This run uses the ASAP7 PDK with modified .lib files. The gates' delay, capacitance and power values were changed, so the results differ from those of the original ASAP7. The other PDK files (.lef, .gds, wire RC) are unchanged.

**config.mk**
```make
export PLATFORM = asap7
export DESIGN_NAME = int_sequencer_flat
export DESIGN_NICKNAME = d
export VERILOG_FILES = /design/src/rtl/int_sequencer_if.sv /design/src/rtl/int_sequencer.sv /design/src/flat_wrapper.sv
export SDC_FILE = /design/constraint.sdc
export NUM_CORES = 1
export LEC_CHECK = 0
export ABC_CLOCK_PERIOD_IN_PS = 110
export BC_NLDM_LIB_FILES = /design/modified/asap7sc7p5t_AO_RVT_FF_nldm_211120.lib /design/modified/asap7sc7p5t_INVBUF_RVT_FF_nldm_220122.lib /design/modified/asap7sc7p5t_OA_RVT_FF_nldm_211120.lib /design/modified/asap7sc7p5t_SIMPLE_RVT_FF_nldm_211120.lib /design/modified/asap7sc7p5t_SEQ_RVT_FF_nldm_220123.lib
export BUFFER_PORTS_ARGS = -buffer_cell BUFx2_ASAP7_75t_R
export CORE_UTILIZATION = 40
export CORNER = BC
export CTS_CLUSTER_DIAMETER = 40
export DETAILED_ROUTE_END_ITERATION = 10
export MAX_ROUTING_LAYER = M5
export PLACE_DENSITY_LB_ADDON = 0.12
export SLEW_MARGIN = 10
export SYNTH_ARGS = -nofsm -noshare
export SYNTH_HDL_FRONTEND = slang
export SYNTH_SLANG_ARGS = --single-unit
```
**constraint.sdc**
```tcl
# times in ps, capacitances in fF
create_clock -name clk -period 110 [get_ports clk]
set_input_delay 5.5 -clock clk [delete_from_list [all_inputs] [get_ports clk]]
set_output_delay 5.5 -clock clk [all_outputs]
set_load 5 [all_outputs]
```
**src/rtl/int_sequencer_if.sv**
```systemverilog
// rtl/int_sequencer_if.sv - bus and register-file signals between the interrupt sequencer and the core
interface int_sequencer_if;
    logic [15:0] addr;
    logic [7:0]  data_out;
    logic [7:0]  data_in;
    logic        rw;
    logic        sp_dec;
    logic        set_i;
    logic        pc_load;
    logic [15:0] pc_out;
    logic        seq_busy;
    logic [15:0] pc_in;
    logic [7:0]  p_in;
    logic [7:0]  sp_in;

    modport master (
        output addr, data_out, rw, sp_dec, set_i, pc_load, pc_out, seq_busy,
        input  data_in, pc_in, p_in, sp_in
    );

    modport slave (
        input  addr, data_out, rw, sp_dec, set_i, pc_load, pc_out, seq_busy,
        output data_in, pc_in, p_in, sp_in
    );
endinterface

```
**src/rtl/int_sequencer.sv**
```systemverilog
// rtl/int_sequencer.sv - 6502 reset/NMI/IRQ/BRK entry sequencer; optional INT_SEQ_NMI_HIJACK_EN lets a late NMI take over an IRQ/BRK vector
module int_sequencer #(
    parameter logic [7:0]  STACK_PAGE = 8'h01,
    parameter logic [15:0] VEC_NMI    = 16'hFFFA,
    parameter logic [15:0] VEC_RST    = 16'hFFFC,
    parameter logic [15:0] VEC_IRQ    = 16'hFFFE
) (
    input  logic clk,
    input  logic rst,
    input  logic nmi_n,
    input  logic irq_n,
    input  logic brk_req,
    input  logic instr_done,
    input  logic i_flag,
    int_sequencer_if.master bus
);

    typedef enum logic [2:0] {
        S_IDLE, S_PUSH_H, S_PUSH_L, S_PUSH_P, S_VEC_LO, S_VEC_HI, S_LOAD
    } state_t;

    typedef enum logic [1:0] {
        SRC_RST, SRC_NMI, SRC_IRQ, SRC_BRK
    } src_t;

    state_t      state, state_nx;
    src_t        src, src_nx;
    logic        rst_pend;
    logic        nmi_pend;
    logic        nmi_prev;
    logic        nmi_clr;
    logic [7:0]  vec_lo;
    logic [7:0]  vec_hi;
    logic [15:0] pc_hold;
    logic [15:0] vec_base;

    always_ff @(posedge clk or negedge rst) begin
        if (!rst) begin
            state    <= S_IDLE;
            src      <= SRC_RST;
            rst_pend <= 1'b1;
            nmi_pend <= 1'b0;
            nmi_prev <= 1'b1;
            vec_lo   <= 8'h00;
            vec_hi   <= 8'h00;
            pc_hold  <= 16'h0000;
        end else begin
            state    <= state_nx;
            src      <= src_nx;
            nmi_prev <= nmi_n;
            // a fresh falling edge wins over a clear in the same cycle
            nmi_pend <= (nmi_prev & ~nmi_n) | (nmi_pend & ~nmi_clr);
            if (state == S_VEC_LO)
                vec_lo <= bus.data_in;
            if (state == S_VEC_HI)
                vec_hi <= bus.data_in;
            if (state == S_LOAD) begin
                pc_hold <= {vec_hi, vec_lo};
                if (src == SRC_RST)
                    rst_pend <= 1'b0;
            end
        end
    end

    always_comb begin
        state_nx = state;
        src_nx   = src;
        nmi_clr  = 1'b0;
        case (state)
            S_IDLE: begin
                if (rst_pend) begin
                    state_nx = S_PUSH_H;
                    src_nx   = SRC_RST;
                end else if (instr_done) begin
                    if (nmi_pend) begin
                        state_nx = S_PUSH_H;
                        src_nx   = SRC_NMI;
                        nmi_clr  = 1'b1;
                    end else if (!irq_n && !i_flag) begin
                        state_nx = S_PUSH_H;
                        src_nx   = SRC_IRQ;
                    end else if (brk_req) begin
                        state_nx = S_PUSH_H;
                        src_nx   = SRC_BRK;
                    end
                end
            end
            S_PUSH_H: state_nx = S_PUSH_L;
            S_PUSH_L: state_nx = S_PUSH_P;
            S_PUSH_P: begin
                state_nx = S_VEC_LO;
`ifdef INT_SEQ_NMI_HIJACK_EN
                // B has already been pushed, so only the vector follows the NMI
                if (nmi_pend && (src == SRC_IRQ || src == SRC_BRK)) begin
                    src_nx  = SRC_NMI;
                    nmi_clr = 1'b1;
                end
`endif
            end
            S_VEC_LO: state_nx = S_VEC_HI;
            S_VEC_HI: state_nx = S_LOAD;
            S_LOAD:   state_nx = S_IDLE;
            default:  state_nx = S_IDLE;
        endcase
    end

    always_comb begin
        case (src)
            SRC_RST: vec_base = VEC_RST;
            SRC_NMI: vec_base = VEC_NMI;
            default: vec_base = VEC_IRQ;
        endcase
    end

    always_comb begin
        bus.addr     = 16'h0000;
        bus.data_out = 8'h00;
        bus.rw       = 1'b1;
        bus.sp_dec   = 1'b0;
        bus.set_i    = 1'b0;
        bus.pc_load  = 1'b0;
        bus.pc_out   = pc_hold;
        bus.seq_busy = (state != S_IDLE);
        case (state)
            S_PUSH_H, S_PUSH_L, S_PUSH_P: begin
                bus.addr   = {STACK_PAGE, bus.sp_in};
                bus.sp_dec = 1'b1;
                // reset performs the pushes as dummy reads
                bus.rw     = (src == SRC_RST);
                if (state == S_PUSH_H)
                    bus.data_out = bus.pc_in[15:8];
                else if (state == S_PUSH_L)
                    bus.data_out = bus.pc_in[7:0];
                else
                    bus.data_out = {bus.p_in[7:6], 1'b1, src == SRC_BRK, bus.p_in[3:0]};
            end
            S_VEC_LO: begin
                bus.addr  = vec_base;
                bus.set_i = 1'b1;
            end
            S_VEC_HI: bus.addr = vec_base + 16'h0001;
            S_LOAD: begin
                bus.pc_load = 1'b1;
                bus.pc_out  = {vec_hi, vec_lo};
            end
            default: ;
        endcase
    end

endmodule
```
**src/flat_wrapper.sv**
```systemverilog
// flat-port wrapper written by rule: the top's interface ports become plain ports
module int_sequencer_flat 
#(
    parameter logic [7:0]  STACK_PAGE = 8'h01,
    parameter logic [15:0] VEC_NMI    = 16'hFFFA,
    parameter logic [15:0] VEC_RST    = 16'hFFFC,
    parameter logic [15:0] VEC_IRQ    = 16'hFFFE
)
  (clk, rst, nmi_n, irq_n, brk_req, instr_done, i_flag, bus_addr, bus_data_out, bus_rw, bus_sp_dec, bus_set_i, bus_pc_load, bus_pc_out, bus_seq_busy, bus_data_in, bus_pc_in, bus_p_in, bus_sp_in);
  int_sequencer_if bus_i ();
  input  logic clk;
  input  logic rst;
  input  logic nmi_n;
  input  logic irq_n;
  input  logic brk_req;
  input  logic instr_done;
  input  logic i_flag;
  output wire logic [$bits(bus_i.addr)-1:0] bus_addr;
  output wire logic [$bits(bus_i.data_out)-1:0] bus_data_out;
  output wire logic [$bits(bus_i.rw)-1:0] bus_rw;
  output wire logic [$bits(bus_i.sp_dec)-1:0] bus_sp_dec;
  output wire logic [$bits(bus_i.set_i)-1:0] bus_set_i;
  output wire logic [$bits(bus_i.pc_load)-1:0] bus_pc_load;
  output wire logic [$bits(bus_i.pc_out)-1:0] bus_pc_out;
  output wire logic [$bits(bus_i.seq_busy)-1:0] bus_seq_busy;
  input wire logic [$bits(bus_i.data_in)-1:0] bus_data_in;
  input wire logic [$bits(bus_i.pc_in)-1:0] bus_pc_in;
  input wire logic [$bits(bus_i.p_in)-1:0] bus_p_in;
  input wire logic [$bits(bus_i.sp_in)-1:0] bus_sp_in;
  assign bus_addr = bus_i.addr;
  assign bus_data_out = bus_i.data_out;
  assign bus_rw = bus_i.rw;
  assign bus_sp_dec = bus_i.sp_dec;
  assign bus_set_i = bus_i.set_i;
  assign bus_pc_load = bus_i.pc_load;
  assign bus_pc_out = bus_i.pc_out;
  assign bus_seq_busy = bus_i.seq_busy;
  assign bus_i.data_in = bus_data_in;
  assign bus_i.pc_in = bus_pc_in;
  assign bus_i.p_in = bus_p_in;
  assign bus_i.sp_in = bus_sp_in;
  int_sequencer #(.STACK_PAGE(STACK_PAGE), .VEC_NMI(VEC_NMI), .VEC_RST(VEC_RST), .VEC_IRQ(VEC_IRQ)) u_core (.clk(clk), .rst(rst), .nmi_n(nmi_n), .irq_n(irq_n), .brk_req(brk_req), .instr_done(instr_done), .i_flag(i_flag), .bus(bus_i));
endmodule
```
**asap7_excerpts/config.mk**
```make
# From asap7/config.mk (excerpt)
# A value set with ?= is a default, which the design's own settings replace.
export DONT_USE_CELLS          = *x1p*_ASAP7* *xp*_ASAP7*
export DONT_USE_CELLS          += SDF* ICG*
export PLACE_DENSITY ?= 0.60
export MIN_ROUTING_LAYER       ?= M2
export MIN_CLK_ROUTING_LAYER   ?= M4
export MAX_ROUTING_LAYER       ?= M7
```
**asap7_excerpts/tech.lef**
```lef
# From asap7/lef/asap7_tech_1x_201209.lef (excerpt)
LAYER M1
  TYPE ROUTING ;
  DIRECTION VERTICAL ;
  PITCH 0.036 ;
  WIDTH 0.018 ;
END M1
LAYER M2
  TYPE ROUTING ;
  DIRECTION HORIZONTAL ;
  WIDTH 0.018 ;
  PITCH 0.045 0.036 ;
END M2
LAYER M3
  TYPE ROUTING ;
  DIRECTION VERTICAL ;
  PITCH 0.036 ;
  WIDTH 0.018 ;
END M3
LAYER M4
  TYPE ROUTING ;
  DIRECTION HORIZONTAL ;
  PITCH 0.048 ;
  WIDTH 0.024 ;
END M4
LAYER M5
  TYPE ROUTING ;
  DIRECTION VERTICAL ;
  PITCH 0.048 ;
  WIDTH 0.024 ;
END M5
LAYER M6
  TYPE ROUTING ;
  DIRECTION HORIZONTAL ;
  PITCH 0.064 ;
  WIDTH 0.032 ;
END M6
LAYER M7
  TYPE ROUTING ;
  DIRECTION VERTICAL ;
  PITCH 0.064 ;
  WIDTH 0.032 ;
  TYPE ROUTING ;
  DIRECTION VERTICAL ;
END M7
# From asap7/lef/asap7sc7p5t_28_R_1x_220121a.lef (excerpt)
SITE asap7sc7p5t
  CLASS CORE ;
  SIZE 0.054 BY 0.270 ;
END asap7sc7p5t
```
**asap7_excerpts/setRC.tcl**
```tcl
# From asap7/setRC.tcl (excerpt)
# kohm/um and fF/um, for estimates until the routed wires are extracted.
set_layer_rc -layer M2 -resistance 4.62311E-02 -capacitance 1.84542E-01
set_layer_rc -layer M3 -resistance 3.63251E-02 -capacitance 1.53955E-01
set_layer_rc -layer M4 -resistance 2.03083E-02 -capacitance 1.89434E-01
set_layer_rc -layer M5 -resistance 1.93005E-02 -capacitance 1.71593E-01
set_layer_rc -layer M6 -resistance 1.18619E-02 -capacitance 1.76146E-01
set_layer_rc -layer M7 -resistance 1.25311E-02 -capacitance 1.47030E-01
set_wire_rc -signal -resistance 3.23151E-02 -capacitance 1.73323E-01
set_wire_rc -clock -resistance 5.13971E-02 -capacitance 1.44549E-01
```
**asap7_excerpts/modified/cells.lib**
```liberty
/* modified .lib: these are not the original PDK's values */
/* An excerpt, not the whole library; the values are the modified ones that the flow read. Cells:
   for some kinds of gate, the type with the most total area after synthesis of the first run. It
   also covers part of the worst setup path after layout of the first run. Delay tables are given
   for some arcs of that path, cut to the rows and columns near its slews and loads. Where several
   tables fit an arc's edges, the slowest sets its delay; tables that set no delay on this path are
   left out. Further tables are examples, with their first few index points only. All files have the
   units and conditions of the first. Everything else is left out. */
/* /design/modified/asap7sc7p5t_AO_RVT_FF_nldm_211120.lib (modified) */
library (asap7sc7p5t_AO_RVT_FF_nldm_211120) {
  delay_model : table_lookup;
  capacitive_load_unit (1,ff);
  leakage_power_unit : "1pW";
  time_unit : "1ps";
  voltage_unit : "1V";
  nom_voltage : 0.77;
  lu_table_template (delay_template_7x7_x1) {
    variable_1 : input_net_transition;
    variable_2 : total_output_net_capacitance;
  }
  power_lut_template (power_template_7x7_x1) {
    variable_1 : input_transition_time;
    variable_2 : total_output_net_capacitance;
  }
  cell (AOI21x1_ASAP7_75t_R) {
    area : 0.11664;
    leakage_power () {
      value : 50.0914;
    }
    pin (Y) {
      direction : output;
      function : "(!A1 * !B) + (!A2 * !B)";
      timing () {
        related_pin : "B";
        timing_sense : negative_unate;
        timing_type : combinational;
        when : "(A1 * !A2)";
        cell_fall (delay_template_7x7_x1) {
          index_1 ("5, 10");
          index_2 ("1.44, 2.88");
          values ( \
            "6.88228, 9.71025", \
            "8.52815, 11.3298" \
          );
        }
      }
      internal_power () {
        related_pin : "B";
        when : "(!A1 * !A2)";
        rise_power (power_template_7x7_x1) {
          index_1 ("5, 10");
          index_2 ("0.36, 0.72, 1.44");
          values ( \
            "0.474208, 0.48119, 0.488446", \
            "0.466228, 0.470101, 0.476934" \
          );
        }
      }
    }
    pin (A1) {
      direction : input;
      capacitance : 1.38856;
    }
    pin (A2) {
      direction : input;
      capacitance : 1.22054;
    }
    pin (B) {
      direction : input;
      capacitance : 1.39061;
    }
  }
}
/* /design/modified/asap7sc7p5t_INVBUF_RVT_FF_nldm_220122.lib (modified) */
library (asap7sc7p5t_INVBUF_RVT_FF_nldm_211120) {
  lu_table_template (delay_template_7x7_x1) {
    variable_1 : input_net_transition;
    variable_2 : total_output_net_capacitance;
  }
  cell (BUFx3_ASAP7_75t_R) {
    area : 0.08748;
    pin (Y) {
      direction : output;
      function : "A";
      timing () {
        related_pin : "A";
        timing_sense : positive_unate;
        timing_type : combinational;
        cell_fall (delay_template_7x7_x1) {
          index_1 ("10, 20, 40");
          index_2 ("1.44, 2.88, 5.76, 11.52");
          values ( \
            "13.2376, 14.7848, 17.386, 21.9936", \
            "16.1986, 17.742, 20.3482, 24.9681", \
            "20.5986, 22.2658, 24.9875, 29.6983" \
          );
        }
      }
    }
    pin (A) {
      direction : input;
      capacitance : 0.790605;
    }
  }
  cell (BUFx6f_ASAP7_75t_R) {
    area : 0.1458;
    leakage_power () {
      value : 302.679;
    }
    pin (Y) {
      direction : output;
      function : "A";
    }
    pin (A) {
      direction : input;
      capacitance : 1.5198;
    }
  }
  cell (INVx1_ASAP7_75t_R) {
    area : 0.04374;
    leakage_power () {
      value : 22.179;
    }
    pin (Y) {
      direction : output;
      function : "!A";
    }
    pin (A) {
      direction : input;
      capacitance : 0.608507;
    }
  }
  cell (INVx8_ASAP7_75t_R) {
    area : 0.1458;
    pin (Y) {
      direction : output;
      function : "!A";
      timing () {
        related_pin : "A";
        timing_sense : negative_unate;
        timing_type : combinational;
        cell_rise (delay_template_7x7_x1) {
          index_1 ("10, 20");
          index_2 ("5.76, 11.52, 23.04");
          values ( \
            "5.08141, 6.82155, 9.81791", \
            "6.59004, 8.86981, 12.4783" \
          );
        }
      }
    }
    pin (A) {
      direction : input;
      capacitance : 4.55804;
    }
  }
}
/* /design/modified/asap7sc7p5t_OA_RVT_FF_nldm_211120.lib (modified) */
library (asap7sc7p5t_OA_RVT_FF_nldm_211120) {
  lu_table_template (delay_template_7x7_x1) {
    variable_1 : input_net_transition;
    variable_2 : total_output_net_capacitance;
  }
  cell (OA21x2_ASAP7_75t_R) {
    area : 0.10206;
    leakage_power () {
      value : 73.4037;
    }
    pin (Y) {
      direction : output;
      function : "(A1 * B) + (A2 * B)";
      timing () {
        related_pin : "A1";
        timing_sense : positive_unate;
        timing_type : combinational;
        cell_rise (delay_template_7x7_x1) {
          index_1 ("5, 10, 20");
          index_2 ("1.44, 2.88");
          values ( \
            "16.0957, 18.7", \
            "17.5997, 20.2046", \
            "20.4832, 23.0613" \
          );
        }
      }
    }
    pin (A1) {
      direction : input;
      capacitance : 0.51942;
    }
    pin (A2) {
      direction : input;
      capacitance : 0.544732;
    }
    pin (B) {
      direction : input;
      capacitance : 0.53451;
    }
  }
}
/* /design/modified/asap7sc7p5t_SIMPLE_RVT_FF_nldm_211120.lib (modified) */
library (asap7sc7p5t_SIMPLE_RVT_FF_nldm_250407) {
  lu_table_template (delay_template_7x7) {
    variable_1 : input_net_transition;
    variable_2 : total_output_net_capacitance;
  }
  power_lut_template (power_template_7x7) {
    variable_1 : input_transition_time;
    variable_2 : total_output_net_capacitance;
  }
  cell (AND2x2_ASAP7_75t_R) {
    area : 0.08748;
    cell_leakage_power : 70.3699;
    leakage_power () {
      value : 70.3699;
    }
    pin (Y) {
      direction : output;
      function : "(A * B)";
      internal_power () {
        related_pin : "B";
        rise_power (power_template_7x7) {
          index_1 ("5, 10");
          index_2 ("1.44, 2.88, 5.76");
          values ( \
            "0.796914, 0.823526, 0.84914", \
            "0.784864, 0.808125, 0.836331" \
          );
        }
      }
    }
    pin (A) {
      direction : input;
      capacitance : 0.610769;
    }
    pin (B) {
      direction : input;
      capacitance : 0.623172;
    }
  }
  cell (AND2x4_ASAP7_75t_R) {
    area : 0.1458;
    pin (Y) {
      direction : output;
      function : "(A * B)";
      timing () {
        related_pin : "A";
        timing_sense : positive_unate;
        timing_type : combinational;
        cell_rise (delay_template_7x7) {
          index_1 ("5, 10, 20, 40");
          index_2 ("2.88, 5.76");
          values ( \
            "9.91137, 11.6603", \
            "10.5937, 12.343", \
            "11.7848, 13.5444", \
            "13.4842, 15.278" \
          );
        }
      }
    }
    pin (A) {
      direction : input;
      capacitance : 1.21855;
    }
    pin (B) {
      direction : input;
      capacitance : 1.17428;
    }
  }
  cell (NAND2x1_ASAP7_75t_R) {
    area : 0.08748;
    cell_leakage_power : 85.4367;
    leakage_power () {
      value : 85.4367;
    }
    pin (Y) {
      direction : output;
      function : "(!A) + (!B)";
      timing () {
        related_pin : "A";
        timing_sense : negative_unate;
        timing_type : combinational;
        cell_rise (delay_template_7x7) {
          index_1 ("5, 10");
          index_2 ("0.72, 1.44");
          values ( \
            "5.04071, 6.34218", \
            "6.10609, 7.41533" \
          );
        }
      }
    }
    pin (A) {
      direction : input;
      capacitance : 1.15451;
    }
    pin (B) {
      direction : input;
      capacitance : 1.15619;
    }
  }
  cell (NOR2x1_ASAP7_75t_R) {
    area : 0.08748;
    cell_leakage_power : 31.6523;
    leakage_power () {
      value : 31.6523;
    }
    pin (Y) {
      direction : output;
      function : "(!A * !B)";
      timing () {
        related_pin : "A";
        timing_sense : negative_unate;
        timing_type : combinational;
        cell_rise (delay_template_7x7) {
          index_1 ("5, 10, 20");
          index_2 ("0.72, 1.44, 2.88");
          values ( \
            "4.11866, 5.26536, 7.50816", \
            "4.85846, 6.04176, 8.29578", \
            "5.81156, 7.22238, 9.72696" \
          );
        }
      }
    }
    pin (A) {
      direction : input;
      capacitance : 1.15481;
    }
    pin (B) {
      direction : input;
      capacitance : 1.17044;
    }
  }
  cell (OR2x2_ASAP7_75t_R) {
    area : 0.08748;
    cell_leakage_power : 102.527;
    leakage_power () {
      value : 102.527;
    }
    pin (Y) {
      direction : output;
      function : "(A) + (B)";
    }
    pin (A) {
      direction : input;
      capacitance : 0.711908;
    }
    pin (B) {
      direction : input;
      capacitance : 0.709332;
    }
  }
  cell (OR3x1_ASAP7_75t_R) {
    area : 0.08748;
    pin (Y) {
      direction : output;
      function : "(A) + (B) + (C)";
      timing () {
        related_pin : "C";
        timing_sense : positive_unate;
        timing_type : combinational;
        cell_fall (delay_template_7x7) {
          index_1 ("20, 40");
          index_2 ("1.44, 2.88, 5.76");
          values ( \
            "19.1649, 22.4453, 28.1378", \
            "21.1942, 24.5692, 30.3422" \
          );
        }
      }
    }
    pin (A) {
      direction : input;
      capacitance : 0.810582;
    }
    pin (B) {
      direction : input;
      capacitance : 0.760352;
    }
    pin (C) {
      direction : input;
      capacitance : 0.801372;
    }
  }
  cell (TIEHIx1_ASAP7_75t_R) {
    area : 0.04374;
    cell_leakage_power : 1.15025;
    leakage_power () {
      value : 1.15025;
    }
    pin (H) {
      direction : output;
      function : "1";
    }
  }
}
/* /design/modified/asap7sc7p5t_SEQ_RVT_FF_nldm_220123.lib (modified) */
library (asap7sc7p5t_SEQ_RVT_FF_nldm_220123) {
  lu_table_template (delay_template_7x7) {
    variable_1 : input_net_transition;
    variable_2 : total_output_net_capacitance;
  }
  power_lut_template (passive_power_template_7x1) {
    variable_1 : input_transition_time;
  }
  cell (DFFASRHQNx1_ASAP7_75t_R) {
    area : 0.37908;
    leakage_power () {
      value : 162.07;
    }
    pin (QN) {
      direction : output;
      function : "IQN";
      timing () {
        related_pin : "CLK";
        timing_sense : non_unate;
        timing_type : rising_edge;
        cell_fall (delay_template_7x7) {
          index_1 ("20, 40, 80");
          index_2 ("2.88, 5.76");
          values ( \
            "29.6375, 35.2234", \
            "32.0373, 37.6277", \
            "35.2341, 40.822" \
          );
        }
      }
    }
    pin (CLK) {
      direction : input;
      capacitance : 0.457868;
      internal_power () {
        when : "(!D * !RESETN * !SETN * !QN)";
        rise_power (passive_power_template_7x1) {
          index_1 ("5, 10");
          values ( \
            "0.531855, 0.524159" \
          );
        }
      }
    }
    pin (D) {
      direction : input;
      capacitance : 0.56732;
    }
    pin (RESETN) {
      direction : input;
      capacitance : 0.730647;
    }
    pin (SETN) {
      direction : input;
      capacitance : 1.05966;
    }
    ff (IQN,IQNN) {
      clear : "!SETN";
      clocked_on : "CLK";
      next_state : "!D";
      preset : "!RESETN";
    }
  }
}
```
Results with the modified .lib:
# --- Word level (Yosys, flattened, before mapping) ---
# Index checks and enable logic that the tools add are counted.
classes:
  addsub: 1
  n_eq_ne: 10
  n_mux: 25
  bitwise_logic: 5
  reduce_logical: 12
op_table:
  columns: ["op", "count"]
  rows:
  - ["$pmux W16 S3", 1]
  - ["$mux W8", 3]
  - ["$pmux W3 S6", 1]
  - ["$mux W16", 1]
  - ["$mux W3", 5]
  - ["$mux W2", 5]
  - ["$eq A3 B3 Y1 const B", 3]
  - ["$mux W1", 8]
  - ["$eq A3 B2 Y1 const B", 2]
  - ["$pmux W3 S2", 1]
  - ["$add A4 B2 Y5 const B", 1]
  - ["$ne A5 B2 Y1 const B", 1]
  - ["$reduce_and A2 Y1", 2]
  - ["$reduce_bool A4 Y1", 1]
  - ["$eq A3 B1 Y1 const B", 1]
  - ["$logic_not A3 Y1", 1]
  - ["$ne A3 B2 Y1 const B", 1]
  - ["$reduce_and A3 Y1", 1]
  - ["$reduce_bool A3 Y1", 1]
  - ["$reduce_or A3 Y1", 1]
  - ["$and A1 B1 Y1", 2]
  - ["$eq A2 B1 Y1 const B", 1]
  - ["$eq A2 B2 Y1 const B", 1]
  - ["$logic_not A1 Y1", 2]
  - ["5 further kinds", 6]
totals:
  ff_bits: 40
  out_inout_bits: 45
  elab_cells: 61

# --- Longest topological paths before layout ---
# Gate-level depths: netlist of the first run.
logic_depth:
  word_depth: 7
  mapped_depth: 7
  ltp_nobuf: 5

# --- Worst setup path after synthesis of the first run ---
# No wires, ideal clock.
synth_path:
  path_type: "register to register"
  start: "register u_core.state[0]"
  end: "register u_core.pc_hold[14]"
  t_arrival_ps: 121.3
  required_time_ps: 98.8
  slack_ps: -22.6
  stages_incl_launch_ff: 8
  path_buffers: 2
  cell_sequence: "DFFASRHQNx1 -> INVx3 -> OR3x1 -> BUFx6f -> INVx8 -> BUFx12f -> AND2x4 -> AOI21x1"
synth_via:
  elab_chain_cells: 2
synth_rtl:
  columns: ["element", "line", "source"]
  rows:
  - ["start, declared", "int_sequencer.sv:26", "state_t state, state_nx;"]
  - ["start signal, assigned", "int_sequencer.sv:48", "state <= state_nx;"]
  - ["$eq A3 B3 Y1", null, null]
  - ["$mux W16", null, null]
  - ["net bus_pc_out[14]", "flat_wrapper.sv:24", "output wire logic [$bits(bus_i.pc_out)-1:0] bus_pc_out;"]
  - ["end signal, assigned", "int_sequencer.sv:58", "pc_hold <= {vec_hi, vec_lo};"]
  - ["end, declared", "int_sequencer.sv:34", "logic [15:0] pc_hold;"]
# The timed path passes the listed nets, and every way through them passes these cells.
# A chain may end at the register's enable or synchronous reset.

# --- Final worst setup path of the first run ---
layout_path:
  start: "register u_core.state[1]"
  end: "output port bus_pc_out[6]"
layout_via:
  elab_chain_cells: 2
layout_rtl:
  columns: ["element", "line", "source"]
  rows:
  - ["$eq A3 B3 Y1", "int_sequencer.sv:124", "case (state)"]
  - ["$mux W16", "int_sequencer.sv:124", null]
  - ["end, declared", "flat_wrapper.sv:24", null]
# Every way passes these cells.

# --- Cells and area after synthesis of the first run, for the excerpt's cell types ---
synth_cell_usage:
  columns: ["cell", "count", "area_um2"]
  rows:
  - ["DFFASRHQNx1", 40, 15.163]
  - ["AND2x2", 22, 1.925]
  - ["AOI21x1", 15, 1.750]
  - ["NAND2x1", 19, 1.662]
  - ["OA21x2", 15, 1.531]
  - ["AND2x4", 10, 1.458]
  - ["BUFx6f", 6, 0.875]
  - ["INVx1", 8, 0.350]
  - ["OR2x2", 3, 0.262]
  - ["OR3x1", 3, 0.262]
  - ["BUFx3", 2, 0.175]
  - ["INVx8", 1, 0.146]
  - ["NOR2x1", 1, 0.087]
  - ["TIEHIx1", 1, 0.044]
  - ["other types (16)", 60, 6.328]
  - ["all cells", 206, 32.018]

# --- Slew, load and delay along the final worst setup path of the first run ---
# Extracted parasitics: loads include the wires, and delays are computed at the effective capacitance, not at the whole load.
layout_launch:
  path_type: "register to output"
  launch_clock_arrival_ps: 37.2
layout_path_arcs:
  columns: ["cell", "pins", "edge_in_out", "input_wire_delay_ps", "input_slew_ps", "fanout", "load_cap_fF", "arc_delay_ps"]
  rows:
  - ["DFFASRHQNx1", "CLK to QN", "rise to fall", 0.0, 25.3, 4, 4.57, 33.4]
  - ["OR3x1", "C to Y", "fall to fall", 0.2, 21.6, 2, 2.93, 22.6]
  - ["BUFx6f", "A to Y", "fall to fall", 0.2, 15.2, 7, 16.04, 19.5]
  - ["INVx8", "A to Y", "fall to rise", 2.1, 18.9, 8, 11.52, 8.1]
  - ["AND2x4", "A to Y", "rise to rise", 1.6, 12.3, 1, 1.60, 10.1]
  - ["AOI21x1", "B to Y", "rise to fall", 0.2, 4.6, 2, 1.98, 7.7]
  - ["BUFx3", "A to Y", "fall to fall", 0.4, 15.0, 1, 5.18, 18.0]
layout_capture:
  t_arrival_ps: 161.9
  required_time_ps: 104.5
  slack_ps: -57.4

Results with the modified .lib:
==> results_dict.tcl, run 1 <==
set metrics [dict create \
    routed_length_on_m2_um 275 \
    multi_input_comb_area_um2 15.2 \
    layout_overhead_on_the_synthesized_area_pct 52.9 \
    number_of_diodes_added_for_antenna_fixing 0 \
    yosys-top-cells-area "DFFASRHQNx1 47%, AND2x2 6.0%, AOI21x1 5.5%, NAND2x1 5.2%, OA21x2 4.8%" \
    hold_viol 0 \
    first_pass_iters 4 \
    synth.avg_cell_area_um2 0.155 \
    io_pins 92 \
    drive_gt1_share_pct 58.3 \
    grt_overflow 0 \
    actual_transition_at_the_worst_max_transition_pin_ps 43.1 \
    first_pass_grt_wire_length_um 1190 \
    netlist.top_cell.by_area "DFFASRHQNx1" \
    die_height_um 10.9 \
    timing_worst_setup_path_type "reg -> out" \
    report.final.slew_viol_count 0 \
    power.leakage_nw 27.7 \
    final_core_utilization_pct 63.6 \
    total_global_routing_track_utilization_pct 9.85 \
    tritoncts.num_buffers 5 \
    run_status "complete, but fails checks" \
    cts-root-to-sink-buffers 2 \
    yosys_warnings 1 \
    worstPathMaxFanout 8 \
    numPortBuffers 89 \
    top_layer_used "M5" \
    fin_skew_ps 3.05 \
    synth_sequential_area_ratio_pct 47.4 \
    clk_pin_slew_ps 25 \
    worst_slack_ps -57.4 \
    end_kind "primary output" \
    netlist_area_um2 32.0 \
    die_area_um2 120 \
    vias_per_cell 5.87 \
    post-route-period-util_pct 152 \
    postSynthCellCount 206 \
    power-per-cell-area_nw_per_um2 113000 \
    synth.ff_latch_count 40 \
    total_power_mw 5.54 \
    drt-wirelength-per-cell_um 1.63 \
    violations "negative setup slack" \
    root_buffer "BUFx2" \
    placed_area_um2 42.5 \
    grt_pass1_vias 2593 \
    remaining_drcs 0 \
    finish.instance_area_um2 49.0 \
    most_common_cell_after_layout_fill_and_taps_aside "BUFx2" \
    clock-sinks 40 \
    initial_utilization_pct 41.6 \
    finalWorstPathRequiredPeriod_ps 167 \
    die_x_um 10.9 \
    register_area_um2 15.2 \
    antenna_left 0 \
    route.final.wire_length_um 725 \
    slew-limit-headroom_pct 86.5 \
    nets 428 \
    overall_via_count_from_detail_route 2611 \
    globalplace.congestion 0.574 \
    ys_types 30 \
    report.final.setup_viol 70 \
    fin_cells 445 \
    floorplan.core_area_um2 77.0 \
    route.m3.wl_um 344 \
    grt_setup_unrepaired "yes" \
    power.ir.vdd_worst_mv 22.8 \
    start_kind "flop" \
    initialDrtViolationCount 37 \
    cts.htree.levels 2 \
    num_rows 32 \
    max_cap_viol_count 0 \
    pin_count_of_the_biggest_net_entering_global_routing 28 \
    most_used_cells_in_the_layout_excluding_fill_and_tap_cells "82 x BUFx2, 40 x DFFASRHQNx1, 40 x TIEHIx1" \
    post-dp-hpwl_um 536 \
    synth_top_area_share_pct 47.4 \
    tritoncts_clock_tree "done" \
    arrival_worst_endpoint_ps 162 \
    max_freq_mhz 5980 \
    crit_required_ps 105 \
    route.m4.wl_um 77 \
    fill_cells 431 \
    min-delay-path-class "in -> reg" \
    dpl.cell_count 401 \
    clock_latency_ps 37 \
]
area by class of cell:
cell class                 instances  share of cell area (%)
multi-input combinational        135                    31.0
sequential                        40                    31.0
timing repair buffer             146                    27.7
tap                               64                    3.81
tie                               40                    3.57
inverter                          12                    1.49
clock buffer                       6                   0.983
timing repair inverter             1                   0.238
clock inverter                     1                   0.179
power breakdown:
group / internal, mW / switching [mW]
clock network: 0.122 / 0.171
logic: 2.06 / 1.47
registers: 1.50 / 0.211
total: 3.68 / 1.86
repair_timing:
item | in CTS | in global routing
gates resized for setup | 84 | 15
endpoints found under the hold margin | 31 | 0
setup buffers | 4 | 5
cloned | 1 | 2
setup endpoints to repair | 65 | 77
hold buffers | 25 | 0
pin swaps | 16 | 18
stage by stage:
stage | setup slack, ps | hold slack (ps) | TNS [ps]
after global placement | -15.8 | 11.3 | -539
final | -57.4 | 2.14 | -2352
after global routing | -63.7 | 2.02 | -2709
after detailed placement | -18.1 | 11.5 | -593
after floorplan | -22.6 | -9.46 | -520
after CTS | -56.8 | 1.12 | -2345
path summary, 6_finish.rpt:
path	slack [ps]	depth (start not counted)	from	endpoint
worst max-delay path	-57	6	u_core.state[1]$_DFFE_PN0P_	bus_pc_out[6]
min in group asynchronous	10	4	rst	u_core.vec_hi[1]$_DFFE_PN0P_
max in group asynchronous	73	4	rst	u_core.rst_pend$_DFFE_PN1P_
worst min register to register	21	1	u_core.nmi_prev$_DFF_PN1_	u_core.nmi_pend$_DFF_PN0_
worst min-delay path	2	4	instr_done	u_core.nmi_pend$_DFF_PN0_
worst max register to register	-19	6	u_core.state[1]$_DFFE_PN0P_	u_core.vec_hi[3]$_DFFE_PN0P_
flip-flops by register name, indices dropped and copies added, names as in the netlist:
register and count:
u_core.nmi_pend 1, u_core.nmi_prev 1, u_core.pc_hold 16, u_core.rst_pend 1, u_core.src 2, u_core.state 3, u_core.vec_hi 8, u_core.vec_lo 8
cells in the mapped netlist:
library cell,number
BUFx3,2
BUFx12f,1
OR4x1,1
AOI21x1,15
OA21x2,15
AO32x1,2
INVx2,2
AND4x1,4
NOR2x1,1
NAND2x1,19
INVx1,8
OA31x2,1
BUFx6f,6
AO21x1,15
OR3x1,3
AO31x2,1
AND3x1,4
BUFx2,10
TIEHIx1,1
AND2x4,10
INVx3,1
AO221x1,1
AND2x2,22
OR2x2,3
AOI211x1,1
AND5x1,1
INVx8,1
OAI21x1,8
DFFASRHQNx1,40
AO22x1,7
routing by layer:
layer,vias up,track usage (%)
M4,37,3.86
M1,998,-
M5,0,2.48
M2,1411,16.3
M6,0,-
M7,-,-
M3,165,14.6
critical path, cell delays in order, from the launching register on:
cell and delay (ps):
DFFASRHQNx1 33, OR3x1 23, BUFx6f 19, INVx8 8, AND2x4 10, AOI21x1 8, BUFx3 18
cells by family after synthesis:
logic type      share of synthesized area, %
simple gates                            20.7
other cells                            0.137
compound gates                          23.3
flops                                   47.4
buf+inv                                 8.52
Note: power is estimated with default switching activity, not from simulation.
==> run 2: changes to the inputs <==
--- a/config.mk
+++ b/config.mk
@@ -8,12 +8,14 @@
 export ABC_CLOCK_PERIOD_IN_PS = 110
 export BC_NLDM_LIB_FILES = /design/modified/asap7sc7p5t_AO_RVT_FF_nldm_211120.lib /design/modified/asap7sc7p5t_INVBUF_RVT_FF_nldm_220122.lib /design/modified/asap7sc7p5t_OA_RVT_FF_nldm_211120.lib /design/modified/asap7sc7p5t_SIMPLE_RVT_FF_nldm_211120.lib /design/modified/asap7sc7p5t_SEQ_RVT_FF_nldm_220123.lib
 export BUFFER_PORTS_ARGS = -buffer_cell BUFx2_ASAP7_75t_R
+export CORE_ASPECT_RATIO = 0.7
 export CORE_UTILIZATION = 40
 export CORNER = BC
 export CTS_CLUSTER_DIAMETER = 40
 export DETAILED_ROUTE_END_ITERATION = 10
 export MAX_ROUTING_LAYER = M5
 export PLACE_DENSITY_LB_ADDON = 0.12
+export SETUP_SLACK_MARGIN = 2.0
 export SLEW_MARGIN = 10
 export SYNTH_ARGS = -nofsm -noshare
 export SYNTH_HDL_FRONTEND = slang
Results with the modified .lib:
==> run 2 against run 1 <==
Effect of this change: the flow still finishes with violations (negative setup slack); count of clock-buffer cells in the layout unchanged; sequential power hardly changed; clock skew shrank 0.84 ps; fmax fell by 0.32%; largest cell class is now sequential cells; largest power group unchanged; highest routed layer unchanged.
==> results_dict.tcl, run 2 (same netlist as run 1, synthesis figures left out) <==
set metrics [dict create \
    run_status "complete, but fails checks" \
    violations "negative setup slack" \
    grt_setup_unrepaired "yes" \
    drt-wirelength-per-cell_um 1.71 \
    worst-r2r-cell-count 8 \
    die_x_um 12.7 \
    r2r_start "u_core.state[1]$_DFFE_PN0P_" \
    power.ir.vdd_worst_mv 47.5 \
    cellInternalPower_mw 3.93 \
    actual_transition_at_the_worst_max_transition_pin_ps 34.6 \
    layout_overhead_on_the_synthesized_area_pct 56.9 \
    floorplan.core_area_um2 77.6 \
    fin_skew_ps 2.21 \
    pin_count_of_the_biggest_net_entering_global_routing 19 \
    power_switching_share_pct 32.6 \
    finalWorstPathRequiredPeriod_ps 168 \
    total_global_routing_track_utilization_pct 10.0 \
    remaining_drcs 0 \
    most_used_cells_in_the_layout_excluding_fill_and_tap_cells "77 x BUFx2, 40 x DFFASRHQNx1, 40 x TIEHIx1" \
    report.final.slew_viol_count 0 \
    initial_utilization_pct 41.3 \
    drive_gt1_share_pct 60.2 \
    reg2reg_to "u_core.vec_lo[6]$_DFFE_PN0P_" \
    worstPathMaxFanout 6 \
    power.share.sequential_pct 29.4 \
    arrival_worst_endpoint_ps 162 \
    hold_path_startpoint "instr_done" \
    max_freq_mhz 5960 \
    power.share.clock_pct 6.0 \
    post-dp-hpwl_um 534 \
    min-delay-path-class "in -> reg" \
    dpl_worst_slack_ps -25.3 \
    globalplace.congestion 0.544 \
    hold_viol 0 \
    timing_worst_setup_path_type "reg -> out" \
    p_switching_mw 1.90 \
    vias_per_cell 5.98 \
    num_rows 27 \
    final_core_utilization_pct 64.8 \
    initialDrtViolationCount 31 \
    largest_register "u_core.pc_hold" \
    grt_pass1_vias 2523 \
    clock-sinks 40 \
    slew-limit-headroom_pct 89.2 \
    numPortBuffers 89 \
    cts-root-to-sink-buffers 2 \
    power-per-cell-area_nw_per_um2 116000 \
    die_area_um2 120 \
    crit_required_ps 105 \
    end_kind "primary output" \
    min_to "u_core.nmi_pend$_DFF_PN0_" \
    clk_pin_slew_ps 15 \
    tritoncts.num_buffers 5 \
    fill_cells 428 \
    max_cap_viol_count 0 \
    antenna_left 0 \
    first_pass_grt_wire_length_um 1210 \
    holdPathStages 4 \
    route.final.wire_length_um 749 \
    overall_via_count_from_detail_route 2621 \
    first_pass_iters 3 \
    number_of_diodes_added_for_antenna_fixing 0 \
    power.leakage_nw 29.7 \
    tritoncts_clock_tree "done" \
    register_area_um2 15.2 \
    largest_registers "u_core.pc_hold x16, u_core.vec_hi x8, u_core.vec_lo x8" \
    largest_reg_flops 16 \
    multi_input_comb_area_um2 15.1 \
    nets 431 \
    io_pins 92 \
    start_kind "flop" \
    report.final.setup_viol 69 \
    most_common_cell_after_layout_fill_and_taps_aside "BUFx2" \
    root_buffer "BUFx4" \
    cts.htree.levels 2 \
    reg2reg_slack_ps -34 \
    post-route-period-util_pct 153 \
    power.combinational.fraction_pct 64.6 \
    worst_slack_ps -57.9 \
    grt_overflow 0 \
    die_height_um 9.49 \
    clock_latency_ps 39 \
]
-- run 2: changes by cell type in the layout (fill, tap and decap cells not counted), sizes merged --
| cell | delta |
|---|---|
| AND2 | +1 |
| BUF | +3 |
| INV | -1 |
-- run 2: area by class of cell --
| type | count | area share, % |
|---|---|---|
| clock buffer | 6 | 1.25 |
| clock inverter | 1 | 0.0871 |
| inverter | 12 | 1.54 |
| multi-input combinational | 136 | 30.2 |
| sequential | 40 | 30.2 |
| tap | 54 | 3.13 |
| tie | 40 | 3.48 |
| timing repair buffer | 149 | 30.2 |
-- run 2: how the worst max path moves through the flow --
stage	from	slack, ps	end
2_1_floorplan	u_core.state[0]$_DFFE_PN0P_	-23	u_core.pc_hold[14]$_DFF_PN0_
3_3_place_gp	u_core.state[0]$_DFFE_PN0P_	-23	bus_pc_out[10]
3_5_place_dp	u_core.state[0]$_DFFE_PN0P_	-25	bus_pc_out[15]
4_1_cts	u_core.state[1]$_DFFE_PN0P_	-57	bus_pc_out[13]
5_1_grt	u_core.state[1]$_DFFE_PN0P_	-63	bus_data_out[7]
6_report	u_core.state[1]$_DFFE_PN0P_	-58	bus_data_out[3]
-- run 2: timing repair --
| item | CTS | global route |
|---|---|---|
| endpoints found under the hold margin | 26 | 0 |
| setup buffers | 6 | 4 |
| hold buffers | 25 | 0 |
| gates resized for setup | 111 | 14 |
| gates cloned | 6 | 0 |
| endpoints found under the setup margin | 78 | 81 |
| pin swaps | 14 | 13 |
-- run 2: routing by layer --
metal	global-route usage [%]	vias to the layer above	routed length [um]
M4	2.51	68	60
M1	-	1005	-
M2	18.7	1389	320
M3	13.3	159	316
M7	-	-	0
M5	3.44	0	51
M6	-	0	0
-- run 2: metrics by stage --
step	instances	hold WS [ps]	power, mW	setup TNS, ps	area [um^2]
2_1_floorplan	245	-9.46	3.84	-520	34.1
3_3_place_gp	390	11.5	4.53	-660	42.0
3_5_place_dp	390	11.6	4.54	-723	42.0
4_1_cts	434	0.110	5.70	-2532	49.0
5_1_grt	438	0.178	5.97	-2974	50.2
6_report	438	0.555	5.83	-2680	50.2
-- run 2: power by group through the flow --
stage	clock, mW	combinational, mW	sequential [mW]
after detailed placement	0	2.80	1.74
after global placement	0	2.80	1.73
after CTS	0.351	3.63	1.72
after floorplan	0	2.12	1.72
final	0.348	3.77	1.72
after global routing	0.371	3.86	1.73
-- run 2: critical path, stage by stage, from the launching register on --
cell and delay, ps:
DFFASRHQNx1 34, INVx2 13, BUFx4f 16, AND2x2 14
AO22x1 19, AND2x2 11, BUFx6f 12
